<file path="config.mk">
export PLATFORM = asap7
export DESIGN_NAME = lshift_arbiter
export DESIGN_NICKNAME = d
export VERILOG_FILES = /design/src/rtl/lshift_pkg.sv /design/src/rtl/lshift_rr_arb.sv /design/src/rtl/lshift_arbiter.sv
export SDC_FILE = /design/constraint.sdc
export NUM_CORES = 1
export LEC_CHECK = 0
export ABC_AREA = 1
export ABC_CLOCK_PERIOD_IN_PS = 225
export BUFFER_PORTS_ARGS = -buffer_cell BUFx3_ASAP7_75t_R
export CORE_MARGIN = 1
export CORE_UTILIZATION = 45
export CORNER = BC
export CTS_BUF_LIST = BUFx4_ASAP7_75t_R
export DETAILED_ROUTE_END_ITERATION = 10
export GPL_ROUTABILITY_DRIVEN = 0
export PLACE_DENSITY = 0.7
export SYNTH_ARGS = -nofsm -noshare
export SYNTH_HDL_FRONTEND = slang
export SYNTH_SLANG_ARGS = --single-unit
</file>
<file path="constraint.sdc">
# times in ps, capacitances in fF
create_clock -name clk -period 225 [get_ports clk]
set_input_delay 22.5 -clock clk [delete_from_list [all_inputs] [get_ports clk]]
set_output_delay 22.5 -clock clk [all_outputs]
set_load 1 [all_outputs]
</file>
<file path="src/rtl/lshift_pkg.sv">
// Shared types and default widths for the two-requester left-shift engine.
// Optional build macro: LSHIFT_BARREL_EN (single-cycle barrel shift instead of the iterative engine).
package lshift_pkg;

   localparam int DIN_W   = 4;
   localparam int SHAMT_W = 4;
   localparam int DOUT_W  = 16;

   localparam logic OWNER_A = 1'b0;
   localparam logic OWNER_B = 1'b1;

   typedef enum logic [1:0] {
      IDLE,
      SHIFT,
      DONE
   } state_t;

endpackage

</file>
<file path="src/rtl/lshift_rr_arb.sv">
// Two-way round-robin arbiter: a tie goes to the channel that did not win last time.
module lshift_rr_arb
   import lshift_pkg::*;
(
   input  logic       req_a,
   input  logic       req_b,
   input  logic       last_owner,
   input  logic       enable,
   output logic [1:0] gnt,
   output logic       owner
);

   // NOTE: every output gets a default first so this block never infers a latch.
   always_comb begin
      gnt   = 2'b00;
      owner = OWNER_A;
      if (enable) begin
         if (req_a && req_b) begin
            owner = (last_owner == OWNER_A) ? OWNER_B : OWNER_A;
         end else if (req_b) begin
            owner = OWNER_B;
         end else begin
            owner = OWNER_A;
         end
         if (req_a || req_b) begin
            gnt = (owner == OWNER_B) ? 2'b10 : 2'b01;
         end
      end
   end

endmodule

</file>
<file path="src/rtl/lshift_arbiter.sv">
// Shares one 16-bit left-shift engine between channels A and B with round-robin arbitration.
// Define LSHIFT_BARREL_EN to replace the one-bit-per-cycle engine with a single-cycle barrel shift.
module lshift_arbiter
   import lshift_pkg::*;
(
   input  logic               clk,
   input  logic               rst_n,
   input  logic               req_a,
   input  logic [DIN_W-1:0]   bit4_a,
   input  logic [SHAMT_W-1:0] shamt_a,
   output logic               gnt_a,
   input  logic               req_b,
   input  logic [DIN_W-1:0]   bit4_b,
   input  logic [SHAMT_W-1:0] shamt_b,
   output logic               gnt_b,
   output logic               res_valid,
   output logic [DOUT_W-1:0]  res_data,
   output logic               res_owner,
   input  logic               res_ready,
   output logic               busy
);

   state_t               state;
   logic                 last_owner;
   logic [1:0]           arb_gnt;
   logic                 arb_owner;
   logic [DIN_W-1:0]     sel_bit4;
   logic [SHAMT_W-1:0]   sel_shamt;
`ifndef LSHIFT_BARREL_EN
   logic [SHAMT_W-1:0]   count;
`endif

   lshift_rr_arb u_arb (
      .req_a      (req_a),
      .req_b      (req_b),
      .last_owner (last_owner),
      .enable     (state == IDLE),
      .gnt        (arb_gnt),
      .owner      (arb_owner)
   );

   assign sel_bit4  = (arb_owner == OWNER_B) ? bit4_b  : bit4_a;
   assign sel_shamt = (arb_owner == OWNER_B) ? shamt_b : shamt_a;
   assign busy      = (state != IDLE);

   // NOTE: all state is updated with non-blocking assignments; reset is sampled on the clock edge.
   always_ff @(posedge clk) begin
      if (!rst_n) begin
         state      <= IDLE;
         gnt_a      <= 1'b0;
         gnt_b      <= 1'b0;
         res_valid  <= 1'b0;
         res_data   <= '0;
         res_owner  <= OWNER_A;
         last_owner <= OWNER_B;
`ifndef LSHIFT_BARREL_EN
         count      <= '0;
`endif
      end else begin
         gnt_a <= 1'b0;
         gnt_b <= 1'b0;
         case (state)
            IDLE: begin
               if (arb_gnt != 2'b00) begin
                  gnt_a      <= arb_gnt[0];
                  gnt_b      <= arb_gnt[1];
                  res_owner  <= arb_owner;
                  last_owner <= arb_owner;
`ifdef LSHIFT_BARREL_EN
                  res_data   <= DOUT_W'(sel_bit4) << sel_shamt;
                  state      <= DONE;
`else
                  res_data   <= DOUT_W'(sel_bit4);
                  count      <= sel_shamt;
                  state      <= (sel_shamt != '0) ? SHIFT : DONE;
`endif
               end
            end
`ifndef LSHIFT_BARREL_EN
            SHIFT: begin
               res_data <= res_data << 1;
               count    <= count - 1'b1;
               if (count == SHAMT_W'(1)) begin
                  state <= DONE;
               end
            end
`endif
            DONE: begin
               // res_valid rises one cycle after entering DONE and drops on the handshake.
               if (res_valid && res_ready) begin
                  res_valid <= 1'b0;
                  state     <= IDLE;
               end else begin
                  res_valid <= 1'b1;
               end
            end
            default: state <= IDLE;
         endcase
      end
   end

endmodule

</file>
==> impl_summary.log <==
[metrics] worst clock skew on the final layout: 2.198 ps
[metrics] fraction of synthesized cell area taken by the top area cell type: 0.3468
[metrics] Most used DFF post-synth: DFFHQNx1
[metrics] average size of a mapped cell: 0.1220 um^2
[metrics] antenna diode instance count: 0
[metrics] maximum operating frequency: 5498 MHz
[metrics] Syn Inst Count: 186
[metrics] # DRC: 0
[metrics] power per unit of standard cell area: 31720 nW/um^2
[metrics] # rows: 26
[metrics] setup_tns: 0 ps
[metrics] share of cells above drive strength 1: 0.2814
[metrics] ys async rst share: 0
[metrics] IO buf count: 41
[metrics] synthesized net count: 207
[metrics] clock buffer count from CTS: 3
[metrics] number of buffers added for setup after CTS: 0
[metrics] Gates resized, CTS repair: 0
[metrics] count of final hold-check violations: 0
[metrics] routed via count: 1648
[metrics] combinational power share: 0.574
[metrics] Horiz. Die Dim: 9.102 um
[metrics] Core Region: 49.66 um^2
[metrics] insertion delay of the later-clocked pin in the worst-skew pair: 41 ps
[metrics] switching power total: 0.3986 mW
[metrics] Clock transition at path regs: 20 ps
[metrics] launching element type of the critical path: flip-flop
[metrics] deepest clock path buffer count: 2
[metrics] vias in the first global route: 1641
[metrics] relative slew slack: 0.7731
[metrics] DR WL/cell: 1.389 um
[metrics] endpoint with the worst hold slack: gnt_a$_SDFF_PN0_
[metrics] worst reg2reg endpoint: state[1]$_SDFFE_PN0P_
[metrics] Top Ports: 42
[metrics] worst-path fanout max: 9
[metrics] Total Routed Length: 393 um
[metrics] placed cells: 278
[metrics] Die Y-Extent: 9.102 um
[metrics] sequential share of power: 0.316
[metrics] clock root buffer: BUFx4
[metrics] final setup vio count: 0
[metrics] hold path depth: 3
[metrics] status: finished, final reports clean
[metrics] starting density of the core: 0.4571
[metrics] leading cell type by number of instances after synthesis: INVx1
[metrics] hold crit path type: input port to flip-flop
[metrics] Worst Min Path Start: req_a
[metrics] critical setup path kind: flip-flop to flip-flop
[metrics] full die area: 82.85 um^2
[metrics] biggest area consumer among synthesized cells: DFFHQNx1
[metrics] Slew @ Worst Pin: 72.61 ps
[metrics] global-route total usage across every layer: 0.06449
[metrics] post-layout min period: 181.9 ps
[metrics] number of vias per cell: 5.823
[metrics] clock sink count: 27
[metrics] number of storage elements in the synthesis netlist: 27
[metrics] M4 layer wire length in the routed design: 44 um
[metrics] starting DRC count in detailed routing: 13
[metrics] share of synthesized area occupied by flip-flops and latches: 0.3468
[metrics] filler-free cell count of the finished design: 283
[metrics] Pre-Repair DR Iteration Count: 4
[metrics] net switching fraction of the power: 0.4506
[metrics] overflow left after global routing: 0
[metrics] unrepaired setup endpoints after global routing: false
[metrics] endpoint type of the worst setup path: flip-flop
[metrics] data arrival time of the critical path: 211 ps
[metrics] MaxCap Viol Count: 0
[metrics] Register-to-Register Path Depth: 8
[metrics] Static Leakage: 16.57 nW
[metrics] Mapped Area: 22.70 um^2
[metrics] DR top layer: M5
[metrics] ranking of synthesized cells by area: DFFHQNx1 35%, AOI22x1 7.7%, NOR2x1 7.7%, NAND2x1 7.3%, AOI21x1 7.2%
[metrics] wire length of the first global-routing pass: 680 um
[metrics] reg2reg setup slack: 43 ps
[metrics] pin count of the biggest net entering global routing: 19
[metrics] area added between synthesis and finish: 22.86%
[metrics] share of the clock period used by the worst path: 0.8083
[metrics] detailed-routed wire length on M3: 180 um
[metrics] post-layout net count: 253
[metrics] worst vdd ir: 8689 uV
[metrics] hpwl dp: 325.6 um
[metrics] Routed Antenna Nets: 0
[metrics] internal cell power: 0.4860 mW
[metrics] number of max-slew violations in the final report: 0
[metrics] CP Data Required Time: 254 ps
[metrics] start point of the critical path: last_owner$_SDFFE_PN1P_
[metrics] Worst R2R Start: last_owner$_SDFFE_PN1P_
[metrics] CTS tree: built
[metrics] relative contribution of the clock network to total power: 0.110
[metrics] commonest cells in the netlist: 37 x INVx1, 27 x DFFHQNx1, 20 x NOR2x1
[metrics] number of warning messages in the yosys log: 1
[metrics] number of H-tree levels: 1
[metrics] wire length on M2: 152 um
[metrics] count of different cell masters after synthesis: 24
kinds of logic (layout without fill, tap and decap cells):
group                  after synthesis  count (layout)  synth area share
AND/OR/NAND/NOR                     52              52            0.2216
flip-flops                          27              27            0.3468
AO/OA/AOI/OAI                       61              61            0.3134
buffers and inverters               46              91            0.1182
sequential cells by signal, indices dropped and copies added, names as in the netlist:
| signal | flops |
|---|---|
| gnt_b | 1 |
| last_owner | 1 |
| res_data | 16 |
| res_owner | 1 |
| res_valid | 1 |
| count | 4 |
| gnt_a | 1 |
| state | 2 |
per-layer routing:
layer,GRT usage,up-vias
M6,0,0
M5,0.01880,0
M1,-,691
M4,0.03135,19
M2,0.1387,853
M3,0.1254,85
M7,0,-
metrics by stage:
stage / worst slack (ps) / total power, mW / hold WS [ps] / utilization / cell area, um^2
after global placement: 50.41 / 0.7962 / 37.24 / 0.5520 / 27.41
after detailed placement: 47.15 / 0.7977 / 37.15 / 0.5520 / 27.41
after global routing: 37.02 / 0.9172 / 0.1543 / 0.5617 / 27.89
after floorplan: 54.69 / 0.7521 / 22.50 / - / 22.70
after CTS: 42.16 / 0.8896 / 0.5934 / 0.5617 / 27.89
final: 43.13 / 0.8847 / 1.093 / 0.5617 / 27.89
final cells by class:
cell class	instances	area [um^2]
clock buffers	4	0.4082
fillers	251	21.77
inverters	39	1.764
multi-input cells	113	12.15
flip-flops and latches	27	7.873
well taps	52	1.516
repair buffers	48	4.184
worst max-delay path by stage:
stage          slack, ps  depth (start not counted)                  endpoint
2_1_floorplan         55                          7     count[0]$_SDFFE_PN0P_
3_3_place_gp          50                          7  res_data[0]$_SDFFE_PN0P_
6_report              43                          8     state[1]$_SDFFE_PN0P_
5_1_grt               37                          8     state[1]$_SDFFE_PN0P_
3_5_place_dp          47                          8     state[1]$_SDFFE_PN0P_
4_1_cts               42                          8     state[1]$_SDFFE_PN0P_
timing repair:
action                     CTS  global route
setup endpoints to repair    0             0
hold endpoints to repair     2             0
hold buffers                 1             0
layout by cell type, fill, tap and decap left out, types with 3 or more instances in the layout:
cell	count
DFFHQNx1	27
AOI22x1	12
AND2x2	3
NOR2x1	20
INVx1	37
NAND2x1	19
NAND3x1	4
BUFx3	47
BUFx4	4
OA21x2	4
AO32x1	3
AO21x1	11
AOI21x1	14
OAI21x1	14
critical path: stages (launching register included):
cell	delay, ps
DFFHQNx1	43
INVx1	13
AOI21x1	31
NAND2x2	27
OAI21x1	18
NAND2x1	9
OAI21x1	10
NAND2x1	8
AOI21x1	9
power groups by stage:
stage / Sequential [mW] / Clock, mW / Combinational, mW
final: 0.280 / 0.0969 / 0.508
after global placement: 0.288 / 0 / 0.508
after detailed placement: 0.288 / 0 / 0.510
after CTS: 0.280 / 0.0983 / 0.511
after global routing: 0.282 / 0.103 / 0.532
after floorplan: 0.283 / 0 / 0.469
No activity file was read; power rests on OpenSTA's default activity.
